$ cat config.mk
export PLATFORM = ihp-sg13g2
export DESIGN_NAME = multibank_arbiter
export DESIGN_NICKNAME = d
export VERILOG_FILES = /design/src/rtl/multibank_arbiter.sv
export SDC_FILE = /design/constraint.sdc
export NUM_CORES = 1
export LEC_CHECK = 0
export ABC_AREA = 1
export BUFFER_PORTS_ARGS = -buffer_cell sg13g2_buf_2
export CAP_MARGIN = 20
export CELL_PAD_IN_SITES_DETAIL_PLACEMENT = 0
export CELL_PAD_IN_SITES_GLOBAL_PLACEMENT = 1
export CORE_AREA = 18 18 334 337
export CTS_CLUSTER_SIZE = 5
export DETAILED_ROUTE_END_ITERATION = 10
export DIE_AREA = 0 0 352 355
export PLACE_DENSITY_LB_ADDON = 0.1
export SYNTH_ARGS = -nofsm -noshare
export SYNTH_HDL_FRONTEND = slang
export SYNTH_SLANG_ARGS = --single-unit
$ cat constraint.sdc
create_clock -name clk -period 2.1 [get_ports clk]
set_input_delay 0.21 -clock clk [delete_from_list [all_inputs] [get_ports clk]]
set_output_delay 0.21 -clock clk [all_outputs]
set_load 0.05 [all_outputs]
$ cat src/rtl/multibank_arbiter.sv
// Multi-bank memory scheduler: routes per-port read/write requests to banks by
// low address bits, with an independent round-robin arbiter per bank.
// Optional conflict counter output is enabled by defining MBA_CONFLICT_CNT_EN.
module multibank_arbiter #(
  parameter int NUM_PORTS  = 4,
  parameter int NUM_BANKS  = 4,
  parameter int ADDR_WIDTH = 8,
  parameter int DATA_WIDTH = 32,
  localparam int BSW = $clog2(NUM_BANKS),
  localparam int BAW = ADDR_WIDTH - BSW
) (
  input  logic                             clk,
  input  logic                             rst_n,
  input  logic [NUM_PORTS*ADDR_WIDTH-1:0]  r_addr,
  input  logic [NUM_PORTS-1:0]             r_avalid,
  output logic [NUM_PORTS-1:0]             r_aready,
  output logic [NUM_PORTS-1:0]             r_dvalid,
  output logic [NUM_PORTS*DATA_WIDTH-1:0]  r_data,
  input  logic [NUM_PORTS*ADDR_WIDTH-1:0]  w_addr,
  input  logic [NUM_PORTS*DATA_WIDTH-1:0]  w_data,
  input  logic [NUM_PORTS-1:0]             w_valid,
  output logic [NUM_PORTS-1:0]             w_ready,
  output logic [NUM_BANKS-1:0]             bank_en,
  output logic [NUM_BANKS-1:0]             bank_we,
  output logic [NUM_BANKS*BAW-1:0]         bank_addr,
  output logic [NUM_BANKS*DATA_WIDTH-1:0]  bank_wdata,
  input  logic [NUM_BANKS*DATA_WIDTH-1:0]  bank_rdata
`ifdef MBA_CONFLICT_CNT_EN
  ,
  output logic [31:0]                      conflict_cnt
`endif
);

  // Handshake: a transfer happens on a cycle where valid & ready are both 1.
  // Ready is combinational from valid and is never 1 while valid is 0; the
  // requester keeps valid/addr/data stable until it sees ready.

  localparam int NREQ = 2 * NUM_PORTS;
  localparam int RRW  = $clog2(NREQ);

  logic [RRW-1:0]        rr_q [NUM_BANKS];
  logic [RRW-1:0]        rr_d [NUM_BANKS];
  logic [NUM_PORTS-1:0]  rd_pend_q;
  logic [BSW-1:0]        rd_bank_q [NUM_PORTS];
  logic [DATA_WIDTH-1:0] r_hold_q [NUM_PORTS];

  // Requester index k: even = write of port k/2, odd = read of port k/2.
  always_comb begin : arb
    logic [NREQ-1:0] req;
    logic            found;
    int              idx;
    int              gidx;
    int              p;
    r_aready   = '0;
    w_ready    = '0;
    bank_en    = '0;
    bank_we    = '0;
    bank_addr  = '0;
    bank_wdata = '0;
    req        = '0;
    found      = 1'b0;
    idx        = 0;
    gidx       = 0;
    p          = 0;
    for (int b = 0; b < NUM_BANKS; b++) begin
      rr_d[b] = rr_q[b];
      req     = '0;
      for (int q = 0; q < NUM_PORTS; q++) begin
        req[2*q]   = w_valid[q]  && (w_addr[q*ADDR_WIDTH +: BSW] == BSW'(b));
        req[2*q+1] = r_avalid[q] && (r_addr[q*ADDR_WIDTH +: BSW] == BSW'(b));
      end
      found = 1'b0;
      gidx  = 0;
      for (int i = 0; i < NREQ; i++) begin
        idx = int'(rr_q[b]) + i;
        if (idx >= NREQ) idx = idx - NREQ;
        if (!found && req[idx]) begin
          found = 1'b1;
          gidx  = idx;
        end
      end
      if (found && rst_n) begin
        p          = gidx / 2;
        bank_en[b] = 1'b1;
        rr_d[b]    = (gidx == NREQ - 1) ? '0 : RRW'(gidx + 1);
        if (gidx % 2 == 0) begin
          bank_we[b]                             = 1'b1;
          w_ready[p]                             = 1'b1;
          bank_addr[b*BAW +: BAW]                = w_addr[p*ADDR_WIDTH + BSW +: BAW];
          bank_wdata[b*DATA_WIDTH +: DATA_WIDTH] = w_data[p*DATA_WIDTH +: DATA_WIDTH];
        end else begin
          r_aready[p]             = 1'b1;
          bank_addr[b*BAW +: BAW] = r_addr[p*ADDR_WIDTH + BSW +: BAW];
        end
      end
    end
  end

  // Bank read data arrives one cycle after the grant; steer it straight out
  // while dvalid is high and hold the last value otherwise.
  always_comb begin
    r_data = '0;
    for (int p = 0; p < NUM_PORTS; p++) begin
      r_data[p*DATA_WIDTH +: DATA_WIDTH] = rd_pend_q[p]
        ? bank_rdata[int'(rd_bank_q[p])*DATA_WIDTH +: DATA_WIDTH]
        : r_hold_q[p];
    end
  end

  assign r_dvalid = rd_pend_q;

  always_ff @(posedge clk or negedge rst_n) begin
    if (!rst_n) begin
      rd_pend_q <= '0;
      for (int b = 0; b < NUM_BANKS; b++) rr_q[b] <= '0;
      for (int p = 0; p < NUM_PORTS; p++) begin
        rd_bank_q[p] <= '0;
        r_hold_q[p]  <= '0;
      end
    end else begin
      rd_pend_q <= r_avalid & r_aready;
      for (int b = 0; b < NUM_BANKS; b++) rr_q[b] <= rr_d[b];
      for (int p = 0; p < NUM_PORTS; p++) begin
        if (r_avalid[p] && r_aready[p]) rd_bank_q[p] <= r_addr[p*ADDR_WIDTH +: BSW];
        r_hold_q[p] <= r_data[p*DATA_WIDTH +: DATA_WIDTH];
      end
    end
  end

`ifdef MBA_CONFLICT_CNT_EN
  logic [31:0] cnt_q;
  logic        stall;

  // One increment per cycle no matter how many requesters are stalled.
  assign stall        = (|(r_avalid & ~r_aready)) || (|(w_valid & ~w_ready));
  assign conflict_cnt = cnt_q;

  always_ff @(posedge clk or negedge rst_n) begin
    if (!rst_n) begin
      cnt_q <= '0;
    end else if (stall && (cnt_q != 32'hFFFF_FFFF)) begin
      cnt_q <= cnt_q + 32'd1;
    end
  end
`endif

endmodule

==> flow_summary.toml, run 1 <==
[synth]
synth_xor_xnor_area_share_pct = 0.610
synth_common_cells = "nand2_1 (835), nor2_1 (548), a21oi_1 (382)"
synth_comb_area_leader = "simple AND/OR/NAND/NOR gates"
syn_avg_cell_area_um2 = 10.3
syn_area_mm2 = 0.0357
yosysWarnings = 1
synth_top_flop_cell = "dfrbpq_1"
syn_inst = 3473
synth_compound_area_share_pct = 22.2
yosysMostFrequentCell = "nand2_1"
synth_seq_area_share_pct = 20.8
synthMuxAreaShare_pct = 0
synth_seq_cells = 152
synth_top_area_cell = "dfrbpq_1"
syn-num-nets = 3803
yosys.area_share.simple_pct = 41.9
synth_top_area_share_pct = 20.8
synthTopCellsByArea = "dfrbpq_1 (21%), nand2_1 (17%), nor2_1 (11%)"
synth_cell_types = 31

[worst_setup_path]
worstPathMaxFanout = 8
r2r_slack_ns = -0.58
worstSetupStartpointType = "flip-flop"
rr_endpoint = "r_dvalid[1]"
arrival_ns = 2.51
worstPathRequired_ns = 1.89
critical_path_class = "reg -> out"
end_kind = "output pin"
reg2reg_from = "rr_q[1]"
rr_worst_depth = 29

[hold_path]
whs_endpoint = "r_hold_q[83]"
min_path_cells = 5
hold_start = "bank_rdata[115]"
hp-class = "in -> reg"

[floorplanning]
io_pins = 630
num_rows = 84
nWellTaps = 0
fp.dieH_um = 355
start_util_pct = 35.7
core_area_mm2 = 0.100
die_width_um = 352
die_area_mm2 = 0.125

[clocking]
ctsHoldBuffers = 0
htree_levels = 5
cts_tree = "done"
clock_latency_ns = 0.31
numCtsBuffers = 49
clk_pin_slew_ns = 0.02
cts_num_sinks = 152
clk_path_buf_depth = 3
root_buffer = "buf_16"

[finish]
multiInputGateArea_mm2 = 0.0254
finalNonFillerCells = 4831
fin_util_pct = 57.8
drive_gt1_share_pct = 35.4
antenna-diode-count = 0
fin_nets = 5153
fillCellCount = 5864
areaGrowthSynthToFinish_pct = 62.1
regArea_mm2 = 0.00746

[sta]
drv_fanout = 1
fin_crit_ns = 2.72
setup_viol = 184
period_share_pct = 130
hold_viol_final = 0
slew_violations = 0
hold_ws_ns = 0.252
rsz0062_at_grt = "true"
worst_pin_slew_ns = 0.285
timing.fmax_ghz = 0.367
setup_ws_ns = -0.625
skew_ns = 0.0248
slew_headroom_pct = 88.6

[route]
wl_per_cell_um = 29.3
viasPerCell = 5.71
drt_pass1_iterations = 4
wirelength_metal2_um = 65200
dr_wl_metal4_um = 4050
routed_wl_um = 142000
ant_nets = 0
wl_metal3_um = 72300
vias = 27600
drc = 0
drtIter0Drc = 1464

[global_route]
grt_max_degree = 17
globalRouteOverflowTotal = 0
grtUsageTotal_pct = 13.9
grt_pass1_wl_um = 202000
grt_pass1_vias = 27300
antenna_found_initial = 0

[flow_run]
drv_cap = 0

[placed_design]
finalWeightedCongestion = 0.626
dp.final_hpwl_um = 116000
pre_cts_ws_ns = -0.630
dp_cells = 4611
io_buffers = 629

[outcome]
violations = "max-fanout violations, negative setup slack"
status = "finished with violations"
[worst max-delay path by stage]
stage,slack (ns),cells past startpoint,endpoint,start
6_report,-0.62,23,bank_wdata[56],rr_q[6]
5_1_grt,-0.81,23,bank_wdata[7],rr_q[9]
4_1_cts,-0.61,20,bank_wdata[44],rr_q[6]
3_5_place_dp,-0.63,22,bank_addr[16],r_avalid[1]
3_3_place_gp,-0.45,24,bank_addr[21],r_avalid[1]
2_1_floorplan,-0.17,21,r_dvalid[2],rr_q[1]
[repair_timing]
action                     CTS  global route
pin swaps                  185           245
resized for setup          560           507
setup buffers              164           129
setup endpoints to repair  185           197
[critical path, cell delays in order, from the launching register on]
cell      delay, ns
dfrbpq_2       0.22
nand2_2        0.06
nor2b_2        0.12
buf_1          0.08
nand3_1        0.05
nand3_1        0.09
nand2_2        0.06
nand3_1        0.15
nor3_2         0.16
nand3_1        0.13
buf_1          0.10
nand2_2        0.04
nand2_2        0.05
nand2_2        0.04
nor2_2         0.09
inv_4          0.05
buf_1          0.07
nand2_2        0.09
buf_8          0.13
buf_16         0.08
o21ai_1        0.12
nor2_2         0.06
nor2_2         0.07
buf_8          0.10
[layout make-up]
type	count	area share, %
multi-input cells	2757	43.9
repair buffers	1588	36.3
flip-flops and latches	152	12.9
clock buffers	51	3.86
inverters	275	2.91
clock inverters	8	0.0752
[per-layer routing]
layer	global-route usage [%]	vias to the layer above	part of all wire, %
Metal1	-	14100	-
Metal2	29.3	12800	46
Metal3	26.4	687	51
Metal4	0.113	19	2.9
Metal5	0	-	0.15
[flip-flops by register name (all words and copies together) (netlist names)]
| signal | cells |
|---|---|
| r_hold_q | 128 |
| rr_q | 12 |
| rd_bank_q | 8 |
| r_dvalid | 4 |
[stage by stage]
stage / setup TNS [ns] / instance area [um^2]
6_report: -87.95 / 57900
4_1_cts: -90.08 / 54100
3_3_place_gp: -63.13 / 47200
3_5_place_dp: -68.06 / 47200
5_1_grt: -120.42 / 57900
2_1_floorplan: -6.30 / 36800
[cell families (layout without fill, tap and decap cells)]
group	count (synthesis)	after routing
compound gates	840	840
simple gates	1902	1902
buf+inv	564	1922
flops	152	152
xor+xnor	15	15
[placed cells by master (no fill, tap or decap), types with 2 or more instances in the layout]
| cell type | instances |
|---|---|
| nand2_1 | 649 |
| buf_1 | 598 |
| buf_2 | 564 |
| nor2_1 | 330 |
| buf_8 | 316 |
| o21ai_1 | 304 |
| a21oi_1 | 288 |
| inv_1 | 246 |
| nor2_2 | 246 |
| nand2_2 | 213 |
| nand2b_1 | 160 |
| nand3_1 | 153 |
| a22oi_1 | 145 |
| dfrbpq_1 | 144 |
| buf_16 | 131 |
| a21oi_2 | 99 |
| nor3_2 | 46 |
| nor3_1 | 44 |
| buf_4 | 30 |
| inv_2 | 20 |
| nor2b_2 | 18 |
| nand4_1 | 16 |
| xnor2_1 | 12 |
| and2_1 | 11 |
| inv_4 | 9 |
| inv_8 | 8 |
| dfrbpq_2 | 8 |
| nand3b_1 | 6 |
| nor2b_1 | 5 |
| a21o_1 | 4 |
| xor2_1 | 3 |
| nand2b_2 | 2 |
Power of run 1 is left out: the tool's default activity adds up to more than one toggle a clock period on the data nets, which glitch-free logic cannot reach.
==> inputs of run 2 (changes only) <==
BUFFER_PORTS_ARGS = -buffer_cell sg13g2_buf_4   (was -buffer_cell sg13g2_buf_2)
==> flow_summary.toml, run 2 (synthesized netlist as in run 1, its figures left out) <==
[worst_setup_path]
critical_path_class = "reg -> reg"
crit_path_max_incr_delay_ns = 0.23
path_depth = 29
end_kind = "flip-flop"
arrival_ns = 3.05
cp_common_cell = "buf_1"
worstSetupStartpointType = "flip-flop"
crit_family = "simple AND/OR/NAND/NOR gates"
worstPathRequired_ns = 2.28
worstPathMaxFanout = 6
crit_buf_inv = 13
slowest_stage = "dfrbpq_2"
rr_worst_depth = 29

[clocking]
clk_pin_slew_ns = 0.02
clk_path_buf_depth = 3
clock_latency_ns = 0.30
numCtsBuffers = 49
cts_tree = "done"
htree_levels = 5
root_buffer = "buf_16"
cts_num_sinks = 152

[placed_design]
pre_cts_ws_ns = -0.506
place_area_mm2 = 0.0501
io_buffers = 629
dp.final_hpwl_um = 118000
dp_cells = 4601
finalWeightedCongestion = 0.633

[sta]
slew_violations = 0
worst_pin_slew_ns = 0.297
fin_crit_ns = 2.88
rsz0062_at_grt = "true"
drv_fanout = 1
slew_headroom_pct = 88.1
timing.fmax_ghz = 0.348
skew_ns = 0.0149
setup_ws_ns = -0.776
period_share_pct = 137
hold_viol_final = 0
setup_viol = 182

[route]
vias = 27800
ant_nets = 0
routed_wl_um = 145000
drc = 0
wl_per_cell_um = 30.0
drt_pass1_iterations = 5
viasPerCell = 5.75
dr_wl_metal4_um = 4430
top_layer_used = "Metal5"
drtIter0Drc = 1658
wirelength_metal2_um = 65300
wl_metal3_um = 74300

[floorplanning]
core_area_mm2 = 0.100
die_width_um = 352
fp.dieH_um = 355
start_util_pct = 35.7
num_rows = 84
die_area_mm2 = 0.125
nWellTaps = 0
io_pins = 630

[finish]
antenna-diode-count = 0
fin_nets = 5145
finalNonFillerCells = 4823
mostFrequentLayoutCell = "nand2_1"
areaGrowthSynthToFinish_pct = 66.9
regMostFlops = "r_hold_q"
largest_reg_flops = 128
reg_top3 = "r_hold_q: 128 flops, rr_q: 12 flops, rd_bank_q: 8 flops"
fin_area_mm2 = 0.0596
fin_util_pct = 59.5
drive_gt1_share_pct = 34.8
final_cell_mix = "nand2_1 (651), buf_1 (640), buf_4 (500)"

[hold_path]
hp-class = "in -> reg"
min_path_cells = 5

[global_route]
grt_max_degree = 17
antenna_found_initial = 0
grt_pass1_vias = 27500
grtUsageTotal_pct = 14.2
grt_pass1_wl_um = 205000
globalRouteOverflowTotal = 0

[outcome]
status = "finished with violations"
violations = "max-fanout violations, negative setup slack"

[flow_run]
drv_cap = 0
## run 2: timing repair
action | in CTS | in global routing
pin swaps | 172 | 273
setup buffers | 147 | 97
setup endpoints to repair | 189 | 194
endpoints found under the hold margin | 0 | 0
hold buffers | 0 | 0
resized for setup | 300 | 560
## run 2: worst reg2reg max path: cells and delay by family (launching register included)
family	cells	stage delay, ns
buffers and inverters	13	0.96
DFF	1	0.23
and+or+nand+nor	16	1.56
## run 2: layout make-up
class | instances | area (um^2)
Multi-Input combinational cell | 2757 | 25600
Inverter | 275 | 1700
Sequential cell | 152 | 7460
Timing Repair Buffer | 1580 | 22600
Clock buffer | 51 | 2240
Clock inverter | 8 | 43.5
Fill cell | 5741 | 40500
## run 2: final timing paths
path / slack (ns) / end / start
min: 0.24 / r_hold_q[80] / bank_rdata[112]
max: -0.78 / r_dvalid[1] / rr_q[9]
max reg2reg: -0.78 / r_dvalid[1] / rr_q[9]
min in group asynchronous: 0.30 / r_hold_q[78] / rst_n
max in group asynchronous: 0.88 / r_hold_q[98] / rst_n
min reg2reg: 0.29 / r_hold_q[46] / r_hold_q[46]
## run 2: routing by layer
layer	up-vias	GRT usage, %
Metal5	-	0.170
Metal4	23	0.130
Metal3	720	27.1
Metal2	12900	29.5
Metal1	14100	-
## run 2: stage by stage
step	hold WS [ns]	TNS [ns]
2_1_floorplan	0.307	-6.30
3_3_place_gp	0.287	-57.80
3_5_place_dp	0.291	-62.71
4_1_cts	0.178	-92.05
5_1_grt	0.198	-139.13
6_report	0.243	-95.98
Power of run 2 is left out for the same reason.
==> inputs of run 3 (changes only) <==
CTS_BUF_LIST = sg13g2_buf_2 sg13g2_buf_4 sg13g2_buf_8   (was unset)
==> flow_summary.toml, run 3 (synthesized netlist as in run 1, its figures left out) <==
[worst_setup_path]
arrival_ns = 3.06
critPathLaunch = "rr_q[9]"
cp_common_cell = "buf_1"
end_kind = "flip-flop"
crit_path_max_incr_delay_ns = 0.24
critical_path_class = "reg -> reg"
worstSetupStartpointType = "flip-flop"
path_depth = 29
reg2reg_from = "rr_q[9]"
r2r_slack_ns = -0.77
worstPathRequired_ns = 2.30
slowest_stage = "nor2b_2"
crit_buf_inv = 13
rr_worst_depth = 29
crit_family = "simple AND/OR/NAND/NOR gates"
worstPathMaxFanout = 7
rr_endpoint = "r_dvalid[1]"

[route]
dr_wl_metal4_um = 4230
drc = 0
wl_metal3_um = 74200
drtIter0Drc = 1484
routed_wl_um = 144000
wl_per_cell_um = 29.8
vias = 27600
viasPerCell = 5.73
wirelength_metal2_um = 64700
ant_nets = 0
drt_pass1_iterations = 5

[placed_design]
io_buffers = 629
finalWeightedCongestion = 0.633
place_area_mm2 = 0.0501
dp.final_hpwl_um = 118000

[global_route]
grtUsageTotal_pct = 14.1
globalRouteOverflowTotal = 0
antenna_found_initial = 0
grt_max_degree = 17
grt_pass1_wl_um = 205000
grt_pass1_vias = 27400

[flow_run]
drv_cap = 0

[finish]
fin_nets = 5135
regArea_mm2 = 0.00746
regMostFlops = "r_hold_q"
fin_area_mm2 = 0.0586
multiInputGateArea_mm2 = 0.0256
areaGrowthSynthToFinish_pct = 64.1
antenna-diode-count = 0
reg_top3 = "r_hold_q: 128 flops, rr_q: 12 flops, rd_bank_q: 8 flops"
fillCellCount = 5860
drive_gt1_share_pct = 35.1
mostFrequentLayoutCell = "nand2_1"
largest_reg_flops = 128
final_cell_mix = "nand2_1 (640), buf_1 (629), buf_4 (501)"

[sta]
skew_ns = 0.00918
slew_headroom_pct = 87.8
drv_fanout = 1
slew_violations = 0
setup_ws_ns = -0.767
worst_pin_slew_ns = 0.307
fin_crit_ns = 2.87
setup_viol = 184
rsz0062_at_grt = "true"
period_share_pct = 137
hold_viol_final = 0
timing.fmax_ghz = 0.349

[hold_path]
hold_start = "bank_rdata[97]"
min_path_cells = 5
whs_endpoint = "r_hold_q[33]"
hp-class = "in -> reg"

[floorplanning]
io_pins = 630
start_util_pct = 35.7
die_area_mm2 = 0.125
die_width_um = 352
num_rows = 84
fp.dieH_um = 355
nWellTaps = 0
core_area_mm2 = 0.100

[clocking]
clk_path_buf_depth = 3
ctsHoldBuffers = 0
htree_levels = 5
clock_latency_ns = 0.32
cts_tree = "done"
clk_pin_slew_ns = 0.03
numCtsBuffers = 49
root_buffer = "buf_8"
cts_num_sinks = 152

[outcome]
status = "finished with violations"
violations = "max-fanout violations, negative setup slack"
-- run 3: repair_timing --
item                       4_1_cts  5_1_grt
setup buffers                  149       83
setup endpoints to repair      189      197
resized for setup              307      551
gates cloned                     0        0
pin swaps                      172      284
-- run 3: metrics by stage --
step	setup WS (ns)	utilization [%]	cells	setup TNS [ns]	hold WS [ns]
6_report	-0.767	58.5	4813	-99.63	0.223
5_1_grt	-1.01	58.5	4813	-141.12	0.199
4_1_cts	-0.673	54.3	4767	-95.77	0.183
3_5_place_dp	-0.506	50.1	4601	-62.71	0.291
3_3_place_gp	-0.455	50.1	4600	-57.80	0.287
2_1_floorplan	-0.169	-	3473	-6.30	0.307
-- run 3: final cells by class --
cell class | count | area share, %
sequential | 152 | 12.7
multi-input combinational | 2757 | 43.7
clock inverter | 8 | 0.0743
clock buffer | 51 | 2.00
inverter | 275 | 2.85
timing repair buffer | 1570 | 38.6
-- run 3: routing by layer --
metal	part of all wire [%]	up-vias	track usage [%]
Metal5	0.41	-	0.170
Metal4	2.9	26	0.110
Metal3	52	692	27.0
Metal2	45	12800	29.3
Metal1	-	14100	-
-- run 3: tightest hold or removal path: stages --
cell,delay [ns]
buf_4,0.07
nand2_1,0.03
o21ai_1,0.05
a22oi_1,0.06
a21oi_1,0.08
-- run 3: how the worst max path moves through the flow --
stage / to / slack [ns]
after floorplan: r_dvalid[2] / -0.17
after global placement: bank_addr[22] / -0.45
after detailed placement: bank_addr[16] / -0.51
after CTS: bank_wdata[27] / -0.67
after global routing: r_dvalid[1] / -1.01
final: r_dvalid[1] / -0.77
Power of run 3 is left out for the same reason.
